[config.mk]
export PLATFORM = ihp-sg13g2
export DESIGN_NAME = gray_seg7_scan
export DESIGN_NICKNAME = d
export VERILOG_FILES = /design/src/rtl/gray_seg7_scan.sv
export SDC_FILE = /design/constraint.sdc
export NUM_CORES = 1
export LEC_CHECK = 0
export BUFFER_PORTS_ARGS = -buffer_cell sg13g2_buf_4
export CAP_MARGIN = 5
export CORE_MARGIN = 30
export CORE_UTILIZATION = 25
export CTS_CLUSTER_DIAMETER = 200
export DETAILED_ROUTE_END_ITERATION = 10
export PLACE_DENSITY = 0.43
export SLEW_MARGIN = 25
export SYNTH_ARGS = -nofsm -noshare
export SYNTH_HDL_FRONTEND = slang
export SYNTH_SLANG_ARGS = --single-unit
[constraint.sdc]
create_clock -name CLK -period 3.3 [get_ports CLK]
set_input_delay 0.165 -clock CLK [delete_from_list [all_inputs] [get_ports CLK]]
set_output_delay 0.165 -clock CLK [all_outputs]
set_load 0.03 [all_outputs]
[src/rtl/gray_seg7_scan.sv]
// Gray-coded count consumer: synchronises and decodes the Gray word, converts it to BCD
// with a shift-add-3 FSM, and scans the result onto a 4-digit 7-segment display.
module gray_seg7_scan #(
    parameter int unsigned SCAN_DIV   = 16,
    parameter bit          ACTIVE_LOW = 1'b1,
    parameter bit          BLANK_LZ   = 1'b1
) (
    input  logic        CLK,
    input  logic        RST,
    input  logic [9:0]  GRAY,
    output logic [6:0]  SEG,
    output logic [3:0]  AN,
    output logic [15:0] BCD,
    output logic        VALID
);

    localparam int unsigned GW = 10;
    localparam int unsigned BW = 16;
    localparam int unsigned SW = BW + GW;
    localparam int unsigned PW = $clog2(SCAN_DIV);
    localparam int unsigned IW = 4;
    localparam logic [PW-1:0] PS_MAX = PW'(SCAN_DIV - 1);

    typedef enum logic [1:0] {S_IDLE, S_CONV, S_LATCH} state_t;

    logic [GW-1:0] sync1_q, sync2_q, bin;
    logic [PW-1:0] ps_q;
    logic [1:0]    idx_q;
    logic          started_q;
    logic          tick, frame_start, start_req;

    state_t        state_q, state_d;
    logic [SW-1:0] shift_q, shift_d;
    logic [IW-1:0] iter_q, iter_d;
    logic [BW-1:0] bcd_q, bcd_d;
    logic          valid_q, valid_d;

    // Two-flop synchroniser; the word is Gray so at most one bit is in flight
    always_ff @(posedge CLK or posedge RST) begin
        if (RST) begin
            sync1_q <= '0;
            sync2_q <= '0;
        end else begin
            sync1_q <= GRAY;
            sync2_q <= sync1_q;
        end
    end

    // Each binary bit is the XOR of all Gray bits at or above it
    always_comb begin
        bin = '0;
        for (int i = 0; i < int'(GW); i++) begin
            bin = bin ^ (sync2_q >> i);
        end
    end

    assign tick        = (ps_q == PS_MAX);
    assign frame_start = tick && (idx_q == 2'd3);
    assign start_req   = !started_q || frame_start;

    always_ff @(posedge CLK or posedge RST) begin
        if (RST) begin
            ps_q      <= '0;
            idx_q     <= '0;
            started_q <= 1'b0;
        end else begin
            ps_q      <= tick ? '0 : ps_q + PW'(1);
            started_q <= 1'b1;
            if (tick) begin
                idx_q <= idx_q + 2'd1;
            end
        end
    end

    always_ff @(posedge CLK or posedge RST) begin
        if (RST) begin
            state_q <= S_IDLE;
            shift_q <= '0;
            iter_q  <= '0;
            bcd_q   <= '0;
            valid_q <= 1'b0;
        end else begin
            state_q <= state_d;
            shift_q <= shift_d;
            iter_q  <= iter_d;
            bcd_q   <= bcd_d;
            valid_q <= valid_d;
        end
    end

    // Double-dabble: adjust BCD nibbles, then shift; ten shifts for a 10-bit input
    always_comb begin
        logic [SW-1:0] adj;
        state_d = state_q;
        shift_d = shift_q;
        iter_d  = iter_q;
        bcd_d   = bcd_q;
        valid_d = valid_q;
        adj     = shift_q;
        case (state_q)
            S_IDLE: begin
                if (start_req) begin
                    shift_d = {BW'(0), bin};
                    iter_d  = '0;
                    state_d = S_CONV;
                end
            end
            S_CONV: begin
                for (int n = 0; n < 4; n++) begin
                    if (adj[GW + 4*n +: 4] >= 4'd5) begin
                        adj[GW + 4*n +: 4] = adj[GW + 4*n +: 4] + 4'd3;
                    end
                end
                shift_d = {adj[SW-2:0], 1'b0};
                iter_d  = iter_q + IW'(1);
                if (iter_q == IW'(GW - 1)) begin
                    state_d = S_LATCH;
                end
            end
            S_LATCH: begin
                bcd_d   = shift_q[SW-1:GW];
                valid_d = 1'b1;
                state_d = S_IDLE;
            end
            default: state_d = S_IDLE;
        endcase
    end

    logic [3:0] digit;
    logic       blank;
    logic [6:0] seg_code, seg_on;
    logic [3:0] an_on;

    assign digit = bcd_q[4*idx_q +: 4];

    always_comb begin
        blank = 1'b0;
        if (BLANK_LZ) begin
            case (idx_q)
                2'd3:    blank = (bcd_q[15:12] == 4'd0);
                2'd2:    blank = (bcd_q[15:8] == 8'd0);
                2'd1:    blank = (bcd_q[15:4] == 12'd0);
                default: blank = 1'b0;
            endcase
        end
    end

    always_comb begin
        case (digit)
            4'd0:    seg_code = 7'h3F;
            4'd1:    seg_code = 7'h06;
            4'd2:    seg_code = 7'h5B;
            4'd3:    seg_code = 7'h4F;
            4'd4:    seg_code = 7'h66;
            4'd5:    seg_code = 7'h6D;
            4'd6:    seg_code = 7'h7D;
            4'd7:    seg_code = 7'h07;
            4'd8:    seg_code = 7'h7F;
            4'd9:    seg_code = 7'h6F;
            default: seg_code = 7'h00;
        endcase
    end

    // Digit is dark until the first conversion lands, or when blanked as a leading zero
    assign an_on  = (valid_q && !blank) ? 4'(4'b0001 << idx_q) : 4'b0000;
    assign seg_on = (valid_q && !blank) ? seg_code : 7'h00;

    assign SEG   = ACTIVE_LOW ? ~seg_on : seg_on;
    assign AN    = ACTIVE_LOW ? ~an_on : an_on;
    assign BCD   = bcd_q;
    assign VALID = valid_q;

endmodule

# After elaboration in Yosys (flattened, before gate mapping)
# Memories as Yosys holds them, arrays and structs flattened.
# Cells that the tools add are included.
[totals] in_bits=12 mem_bits_ro=112 ff_bits=76 output_inout_bits=28 elab_cells=71 memories=1
[memory_table] memory="(no name shown)" depth=16 width=7 read_ports=1 rd_clocked_by_memory_dff=0 write_ports=0 line_no="149" rtl="case (digit)"
[classes] bitwise=11 addsub=7 reduce_logical=12 shifts=2 order_cmp=4 muxes=15 eq_ne=9
[ops] op="$pmux 26 s2" count=1
[ops] op="$mux 26" count=1
[ops] op="$mux 4" count=6
[ops] op="$ge 4x3->1 const B" count=4
[ops] op="$shiftx 16x5->4" count=1
[ops] op="$add 4x2->4 const B" count=3
[ops] op="$logic_not 12->1" count=1
[ops] op="$xor 10x1->10" count=1
[ops] op="$xor 10x2->10" count=1
[ops] op="$xor 10x3->10" count=1
[ops] op="$xor 10x4->10" count=1
[ops] op="$xor 10x5->10" count=1
[ops] op="$xor 10x6->10" count=1
[ops] op="$xor 10x7->10" count=1
[ops] op="$xor 10x8->10" count=1
[ops] op="$xor 10x9->10" count=1
[ops] op="$add 4x1->4 const B" count=2
[ops] op="$eq 4x4->1 const B" count=2
[ops] op="$logic_not 8->1" count=1
[ops] op="$pmux 4 s2" count=1
[ops] op="$mux 7" count=1
[ops] op="$not 7->7" count=1
[ops] op="$eq 2x2->1 const B" count=3
[ops] op="$eq 2x1->1 const B" count=2
[ops] op="16 further kinds" count=21

# Logic depth before layout (Yosys ltp)
# Gate-level depths: netlist of run 1.
[logic_depth] depth_word=11 mapped_depth=8 mapped_depth_nobuf=6

# Worst setup path after synthesis of run 1
# No wires, ideal clock.
[synth_path] path_type="register -> output" start="reg idx_q[0]" end="out SEG[1]" slack_ps=1936 path_buffers=2 arrival_time_ps=1199 stages_incl_launch_ff=7 t_required_ps=3135 path_cell_list="dfrbpq_1 -> buf_1 -> mux4_1 -> buf_1 -> xor2_1 -> nor2_1 -> o21ai_1"
[synth_between] elab_chain_len=6 word_cells_on_any_way=10 cone_classes="eq/ne: 3; shift: 1; mux: 2; bitwise: 1; reduce/logical: 2; memory: 1"
[synth_rtl] item="start, declared" line_no="28" rtl="logic [1:0] idx_q;"
[synth_rtl] item="start signal, assigned" line_no="70" rtl="idx_q <= idx_q + 2'd1;"
[synth_rtl] item="branches (longest 4 deep; another with $mem_v2 16x7)"
[synth_rtl] item="$mux 7 *" line_no="166" rtl="assign seg_on = (valid_q && !blank) ? seg_code : 7'h00;"
[synth_rtl] item="$not 7->7 *" line_no="168" rtl="assign SEG = ACTIVE_LOW ? ~seg_on : seg_on;"
[synth_rtl] item="end, declared" line_no="11" rtl="output logic [6:0] SEG,"
# Every way passes the cells marked *.

# Final worst setup path of run 1
[layout_path] start="reg idx_q[1]" end="out SEG[3]"
# Same word-level chain as after synthesis.

==> impl_metrics.yaml, run 1 <==
power_and_ir_drop:
  power_leakage_nw: 1090
  ir_worst_vdd_mv: 6.97
  p_total_mw: 3.49
  power.density_nw_per_um2: 448
sta:
  drv_fanout: 1
  worstMarginPinSlew_ns: 0.388
  skew_ns: 0.00800
  grt_setup_unrepaired: "no"
  setup_ws_ns: 1.47
  setup_viol_count_final: 0
  finalHoldViolCount: 0
  maxSlewViolCount: 0
  tns_ns: 0
  period_minus_slack_ns: 1.83
  fmax_mhz: 547
  post-route-period-util_pct: 55.4
  slew-limit-headroom_pct: 84.5
worst_setup_path:
  crit_type: "reg2out"
  end_kind: "output port"
  cp-start-kind: "register"
  crit_required_ns: 3.13
  worstPathArrival_ns: 1.66
  path_max_fanout: 8
clocking:
  clock-sinks: 76
  cts_tree: "built"
  postCtsSetupRepairBufs: 0
  cts_max_path_buffers: 2
  ctsHtreeMaxLevel: 4
  clk_latency_ns: 0.30
  cts_buffers: 17
  clkTransAtPathRegs_ns: 0.03
  root_buffer: "buf_8"
die:
  fp.dieW_um: 218
  die_y_um: 218
  row_count: 41
  initial_core_util_pct: 25.5
  nWellTaps: 0
  num_io_pins: 40
  dieArea_sq_um: 47400
  coreArea_sq_um: 24400
route:
  drc: 0
  routedWlPerCell_um: 27.8
  dr.pass1.iters: 4
  routed_wl_um: 11200
  antenna_left: 0
  drtIter0Drc: 150
  routed_via_density: 6.21
  vias: 2489
run:
  drv_cap: 0
min_path:
  hold_class: "reg2reg"
synth:
  yosysWarnings: 1
  synth_top_area_share_pct: 59.9
  synth.avg_cell_area_sq_um: 19.5
  seq_area_frac_synth_pct: 59.9
  synth_top_area_cell: "dfrbpq_1"
  synth_area_leaders: "dfrbpq_1 (60%), o21ai_1 (5.8%), mux2_1 (4.4%)"
  syn_area_sq_um: 6220
  ys_types: 27
  ys_ff_latch: 76
  synthesis.nets: 331
  syn_inst: 319
place:
  io_buffers: 39
  dpl_worst_slack_ns: 1.62
  gp_congestion: 0.536
  place_hpwl_um: 8310
grt:
  grtUsageTotal_pct: 3.27
  grt_max_degree: 17
  grt_pass1_wl_um: 17600
  grt_overflow: 0
  grt_pass1_vias: 2634
  antenna_found_initial: 0
final_layout:
  final_common_cell: "dfrbpq_1"
  syn2layout_area_growth_pct: 25.4
  diodes: 0
  finalNetCount: 411
  final_cell_mix: "dfrbpq_1 (76), o21ai_1 (40), buf_4 (39)"
  drive_above_1_share_pct: 14.0
  final_core_util_pct: 32.0
run_status:
  status: "finished with violations"
  failed_checks: "fanout limit"
==> power breakdown <==
group	total, mW	switching, mW	internal (mW)
Clock	1.02	0.293	0.728
Combinational	0.737	0.409	0.328
Sequential	1.74	0.168	1.57
==> registers in the layout, indices dropped and copies added, names as in the netlist <==
| register | count |
|---|---|
| shift_q | 26 |
| BCD | 16 |
| sync1_q | 10 |
| sync2_q | 10 |
| iter_q | 4 |
| ps_q | 4 |
| idx_q | 2 |
| state_q | 2 |
| VALID | 1 |
| started_q | 1 |
==> repair_timing <==
| item | CTS | global route |
|---|---|---|
| endpoints found under the hold margin | 10 | 0 |
| hold buffers | 10 | 0 |
| resized for setup | 0 | 0 |
==> final cells by class <==
class | instances | area (sq um)
clock buffer | 17 | 749
clock inverter | 4 | 21.8
fill | 1571 | 16600
inverter | 11 | 59.9
multi-input combinational | 217 | 2320
sequential | 76 | 3720
tie | 1 | 7.26
timing repair buffer | 75 | 918
==> through the flow <==
| step | hold WS (ns) | cell area (sq um) | std cells |
|---|---|---|---|
| final | 0.191 | 7800 | 401 |
| after global routing | 0.184 | 7800 | 401 |
| after CTS | 0.192 | 7800 | 401 |
| after detailed placement | 0.185 | 6870 | 370 |
| after global placement | 0.185 | 6870 | 370 |
| after floorplan | 0.184 | 6220 | 319 |
==> routing by layer <==
| layer | global-route usage (%) | wire (um) |
|---|---|---|
| Metal3 | 6.08 | 5600 |
| Metal2 | 7.08 | 5470 |
| Metal5 | 0 | 0 |
| Metal4 | 0 | 94 |
==> path summary, 6_finish.rpt <==
path | start | to | depth (start not counted) | slack, ns
min reg2reg | sync1_q[3] | sync2_q[3] | 0 | 0.19
min in group asynchronous | RST | iter_q[0] | 2 | 0.26
max reg2reg | idx_q[0] | shift_q[22] | 8 | 1.68
max | idx_q[1] | SEG[3] | 8 | 1.47
min | sync1_q[3] | sync2_q[3] | 0 | 0.19
max in group asynchronous | RST | ps_q[2] | 6 | 2.23
==> kinds of logic after synthesis <==
family                 after synthesis  synth area share (%)
AND/OR/NAND/NOR                    101                  13.9
AO/OA/AOI/OAI                       76                  11.7
flip-flops                          76                  59.9
buffers and inverters               25                  2.71
XOR/XNOR                            21                  4.90
multiplexers                        19                  6.83
other                                1                 0.117
==> worst max-delay path: stages (launching register included) <==
cell      delay [ns]
dfrbpq_1        0.17
buf_1           0.21
mux4_1          0.38
inv_1           0.09
nand2_1         0.12
nor2_1          0.11
o21ai_1         0.10
nand3_1         0.07
buf_4           0.12
==> Yosys cell counts (all sizes together) <==
| cell type | count |
|---|---|
| nor3 | 7 |
| xnor2 | 11 |
| a21oi | 19 |
| nand2b | 3 |
| a21o | 3 |
| tiehi | 1 |
| or4 | 1 |
| nand4 | 4 |
| buf | 14 |
| nor2 | 22 |
| xor2 | 10 |
| and2 | 2 |
| mux4 | 4 |
| inv | 11 |
| nand3b | 5 |
| nor4 | 2 |
| and3 | 1 |
| dfrbpq | 76 |
| or2 | 4 |
| nor2b | 4 |
| nand3 | 11 |
| o21ai | 40 |
| nand2 | 33 |
| a22oi | 14 |
| mux2 | 15 |
| and4 | 2 |
No activity file was read; power rests on OpenSTA's default activity.
==> run 2, diff against run 1 <==
==> constraint.sdc (replaced) <==
create_clock -name CLK -period 1.8 [get_ports CLK]
set_input_delay 0.09 -clock CLK [delete_from_list [all_inputs] [get_ports CLK]]
set_output_delay 0.09 -clock CLK [all_outputs]
set_load 0.03 [all_outputs]
==> run 2 against run 1 <==
Effect of this change: the run still ends with fanout limit unresolved; combinational power grew 87%; die area is the same; global-route usage grew 0.11 points; via count grew 2.0%; highest routed layer unchanged; setup slack lost 1.3 ns; critical path type unchanged; routed wire length grew 1.8%; register-to-register slack lost 1.3 ns.
==> impl_metrics.yaml, run 2 (synthesis gave the netlist of run 1 again) <==
worst_setup_path:
  cp-start-kind: "register"
  end_kind: "output port"
  crit_type: "reg2out"
  path_max_fanout: 8
  worstPathArrival_ns: 1.56
  cp_slowest_cell: "dfrbpq_1"
  slowest_delay_ns: 0.25
  path_cells: "buf_2 -> mux4_1 -> inv_1 -> nand2_1 -> nor2_1 -> o21ai_1 -> nand3_1 -> buf_4"
  crit_required_ns: 1.71
clocking:
  ctsHtreeMaxLevel: 4
  cts_tree: "built"
  cts_buffers: 17
  root_buffer: "buf_8"
  postCtsSetupRepairBufs: 0
  clock-sinks: 76
  clkTransAtPathRegs_ns: 0.03
  cts_max_path_buffers: 2
  clk_latency_ns: 0.30
die:
  die_y_um: 218
  initial_core_util_pct: 25.5
  nWellTaps: 0
  num_io_pins: 40
  coreArea_sq_um: 24400
  fp.dieW_um: 218
  row_count: 41
  dieArea_sq_um: 47400
sta:
  fmax_mhz: 606
  period_minus_slack_ns: 1.65
  slew-limit-headroom_pct: 86.1
  setup_viol_count_final: 0
  tns_ns: 0
  drv_fanout: 1
  skew_ns: 0.0122
  maxSlewViolCount: 0
  finalHoldViolCount: 0
  post-route-period-util_pct: 91.7
  worstMarginPinSlew_ns: 0.347
  grt_setup_unrepaired: "no"
power_and_ir_drop:
  ir_worst_vdd_mv: 7.84
  power.density_nw_per_um2: 823
  power_leakage_nw: 1090
final_layout:
  diodes: 0
  stdcell_count: 405
  finalNetCount: 415
  largest_reg_flops: 26
  final_common_cell: "dfrbpq_1"
  final_cell_mix: "dfrbpq_1 (76), o21ai_1 (40), buf_4 (39)"
  syn2layout_area_growth_pct: 25.9
  drive_above_1_share_pct: 14.3
  stdcell_area_sq_um: 7830
  seqCellArea_sq_um: 3720
  filler_cell_count: 1577
  multi_input_area_sq_um: 2320
  regMostFlops: "shift_q"
place:
  postPlaceCellArea_sq_um: 6900
  gp_congestion: 0.534
  io_buffers: 39
  place_hpwl_um: 8550
  dp_cells: 374
route:
  routed_wl_um: 11400
  drc: 0
  antenna_left: 0
  routed_via_density: 6.27
  route.metal4.wl_um: 84
  vias: 2539
  dr.pass1.iters: 4
  drtIter0Drc: 70
  wl_metal2_um: 5650
  dr_wl_metal3_um: 5630
  routedWlPerCell_um: 28.1
grt:
  grt_overflow: 0
  grtUsageTotal_pct: 3.39
  antenna_found_initial: 0
  grt_pass1_vias: 2641
  grt_max_degree: 17
  grt_pass1_wl_um: 18000
run_status:
  failed_checks: "fanout limit"
  status: "finished with violations"
min_path:
  hold_class: "in2async"
run:
  drv_cap: 0
run 2: cell count changes in the layout (fill, tap and decap cells not counted):
cell   delta
buf_2     +2
buf_1     +2
run 2: final timing paths:
check / startpoint / endpoint / slack (ns) / cells past startpoint
min in group CLK: sync1_q[2] / sync2_q[2] / 0.19 / 0
hold reg to reg: sync1_q[2] / sync2_q[2] / 0.19 / 0
hold / removal: RST / sync1_q[9] / 0.10 / 2
max in group asynchronous: RST / BCD[2] / 1.16 / 4
setup / recovery: idx_q[0] / SEG[3] / 0.15 / 8
setup reg to reg: ps_q[0] / shift_q[0] / 0.35 / 6
run 2: metrics by stage:
stage               power [mW]  hold WS (ns)  utilization [%]  setup slack [ns]
floorplan                 4.04         0.122                -             0.181
global placement          4.57         0.182             28.3             0.389
detailed placement        4.58         0.182             28.3             0.321
CTS                       6.50         0.123             32.1            0.0690
global route              6.76        0.0977             32.1            0.0185
finish                    6.45         0.102             32.1             0.150
run 2: per-layer routing:
metal	global-route usage, %	part of all wire [%]	up-vias
Metal2	7.73	50	1163
Metal5	0	0	-
Metal3	5.98	50	26
Metal1	-	-	1350
Metal4	0	0.74	0
run 2: timing repair:
action / 4_1_cts / 5_1_grt
endpoints found under the hold margin: 10 / 0
hold buffers: 10 / 0
resized for setup: 0 / 1
endpoints found under the setup margin: 0 / 3
run 2: cell type report:
type,instances,area share (%)
Tie cell,1,0.0927
Clock inverter,4,0.278
Multi-Input combinational cell,217,29.6
Clock buffer,17,9.57
Sequential cell,76,47.5
Inverter,11,0.764
Timing Repair Buffer,79,12.1
run 2: critical path, delay by kind of cell, from the launching register on:
| family | cells | cell delay (ns) |
|---|---|---|
| AO/OA/AOI/OAI | 1 | 0.09 |
| AND/OR/NAND/NOR | 3 | 0.29 |
| flip-flops | 1 | 0.25 |
| buffers and inverters | 3 | 0.40 |
| multiplexers | 1 | 0.25 |
run 2: report_power, final:
part           internal, mW  switching, mW  total, mW
logic                 0.609          0.775       1.38
clock network          1.33          0.542       1.88
registers              2.87          0.311       3.18
total                  4.82           1.63       6.45
==> run 3, diff against run 2 <==
--- a/config.mk
+++ b/config.mk
@@ -7,11 +7,13 @@
 export LEC_CHECK = 0
 export BUFFER_PORTS_ARGS = -buffer_cell sg13g2_buf_4
 export CAP_MARGIN = 5
+export CELL_PAD_IN_SITES_DETAIL_PLACEMENT = 2
+export CELL_PAD_IN_SITES_GLOBAL_PLACEMENT = 2
 export CORE_MARGIN = 30
 export CORE_UTILIZATION = 25
 export CTS_CLUSTER_DIAMETER = 200
 export DETAILED_ROUTE_END_ITERATION = 10
-export PLACE_DENSITY = 0.43
+export PLACE_DENSITY = 0.5
 export SLEW_MARGIN = 25
 export SYNTH_ARGS = -nofsm -noshare
 export SYNTH_HDL_FRONTEND = slang
==> run 3 against run 2 <==
Effect of this change: the run still ends with fanout limit unresolved; critical path depth fell by 1; combinational power rose by 3%; first-iteration DRC count grew 17%; count of clock-buffer cells in the layout did not move; sequential power barely moved; global-route usage up 0.34 points; clock power hardly changed; setup slack got worse by 0.0064 ns.
==> impl_metrics.yaml, run 3 (synthesis gave the netlist of run 1 again) <==
run_status:
  status: "finished with violations"
  failed_checks: "fanout limit"
sta:
  slew-limit-headroom_pct: 89.8
  period_minus_slack_ns: 1.66
  maxSlewViolCount: 0
  setup_viol_count_final: 0
  finalHoldViolCount: 0
  post-route-period-util_pct: 92.0
  setup_ws_ns: 0.144
  drv_fanout: 1
  fmax_mhz: 604
  skew_ns: 0.00490
  worstMarginPinSlew_ns: 0.256
die:
  coreArea_sq_um: 24400
  die_y_um: 218
  fp.dieW_um: 218
  initial_core_util_pct: 25.5
  dieArea_sq_um: 47400
  num_io_pins: 40
  row_count: 41
  nWellTaps: 0
route:
  dr_wl_metal3_um: 6140
  antenna_left: 0
  drtIter0Drc: 82
  route.metal4.wl_um: 10
  dr.pass1.iters: 4
  routedWlPerCell_um: 30.5
  drc: 0
  vias: 2519
  routed_wl_um: 12600
  wl_metal2_um: 6430
  routed_via_density: 6.10
clocking:
  clock-sinks: 76
  cts_max_path_buffers: 2
  cts_tree: "built"
  ctsHtreeMaxLevel: 4
  cts_buffers: 17
  clk_latency_ns: 0.29
  root_buffer: "buf_8"
  clkTransAtPathRegs_ns: 0.03
final_layout:
  largest_reg_flops: 26
  multi_input_area_sq_um: 2320
  filler_cell_count: 1622
  diodes: 0
  syn2layout_area_growth_pct: 27.0
  finalNetCount: 423
  regMostFlops: "shift_q"
  stdcell_area_sq_um: 7900
  seqCellArea_sq_um: 3720
  final_cell_mix: "dfrbpq_1 (76), o21ai_1 (40), buf_4 (39)"
  final_common_cell: "dfrbpq_1"
  stdcell_count: 413
  drive_above_1_share_pct: 14.5
worst_setup_path:
  critPathBufInv: 3
  crit_type: "reg2out"
  worstPathArrival_ns: 1.57
  end_kind: "output port"
  slowest_delay_ns: 0.28
  critPathTopFamily: "buffers and inverters"
  crit_required_ns: 1.71
  cp_slowest_cell: "dfrbpq_1"
  path_cells: "buf_2 -> mux4_1 -> buf_1 -> nor2_1 -> o21ai_1 -> nand3_1 -> buf_4"
  cp-start-kind: "register"
  path_max_fanout: 8
grt:
  grt_overflow: 0
  antenna_found_initial: 0
  grt_max_degree: 17
  grtUsageTotal_pct: 3.72
  grt_pass1_wl_um: 20100
  grt_pass1_vias: 2890
run:
  drv_cap: 0
power_and_ir_drop:
  power.density_nw_per_um2: 823
  p_total_mw: 6.50
  power_leakage_nw: 1080
  ir_worst_vdd_mv: 5.06
place:
  gp_congestion: 0.529
  place_hpwl_um: 9490
  io_buffers: 39
  dpl_worst_slack_ns: 0.367
  dp_cells: 375
  postPlaceCellArea_sq_um: 6910
min_path:
  hold_class: "reg2reg"
==> run 3: timing repair <==
item / 4_1_cts / 5_1_grt
gates resized for setup: 0 / 2
setup buffers: 0 / 7
hold buffers: 10 / 0
endpoints found under the setup margin: 0 / 8
endpoints found under the hold margin: 10 / 0
==> run 3: area by class of cell <==
class / instances / share of cell area (%)
Sequential cell: 76 / 47.2
Clock inverter: 4 / 0.276
Tie cell: 1 / 0.0919
Timing Repair Buffer: 87 / 12.8
Clock buffer: 17 / 9.49
Inverter: 11 / 0.758
Multi-Input combinational cell: 217 / 29.4
==> run 3: worst register-to-register path: stages (launching register included) <==
cell	delay (ns)
dfrbpq_1	0.19
xnor2_1	0.16
xnor2_1	0.20
xnor2_1	0.21
xnor2_1	0.28
a21o_1	0.14
nand4_1	0.10
==> run 3: per-layer routing <==
| metal | GRT usage [%] | share of wire, % |
|---|---|---|
| Metal2 | 8.67 | 51 |
| Metal3 | 6.44 | 49 |
| Metal4 | 0 | 0.080 |
| Metal5 | 0 | 0 |
==> run 3: path summary, 6_finish.rpt <==
kind,from,end,slack [ns],depth (start not counted)
max in group asynchronous,RST,shift_q[16],1.20,4
min in group asynchronous,RST,sync1_q[4],0.20,3
max,idx_q[0],SEG[3],0.14,7
min,sync1_q[7],sync2_q[7],0.19,0
min reg2reg,sync1_q[7],sync2_q[7],0.19,0
max reg2reg,sync2_q[9],shift_q[0],0.40,6
==> run 3: power by group <==
group | switching (mW) | total [mW] | internal, mW
registers | 0.318 | 3.19 | 2.87
clock network | 0.549 | 1.88 | 1.33
logic | 0.794 | 1.42 | 0.626
total | 1.66 | 6.50 | 4.83
==> run 3: metrics by stage <==
stage / hold slack (ns) / util [%] / TNS, ns
2_1_floorplan: 0.122 / - / 0
3_3_place_gp: 0.183 / 28.3 / 0
3_5_place_dp: 0.182 / 28.3 / 0
4_1_cts: 0.192 / 32.1 / 0
5_1_grt: 0.193 / 32.4 / -0.00703
6_report: 0.191 / 32.4 / 0
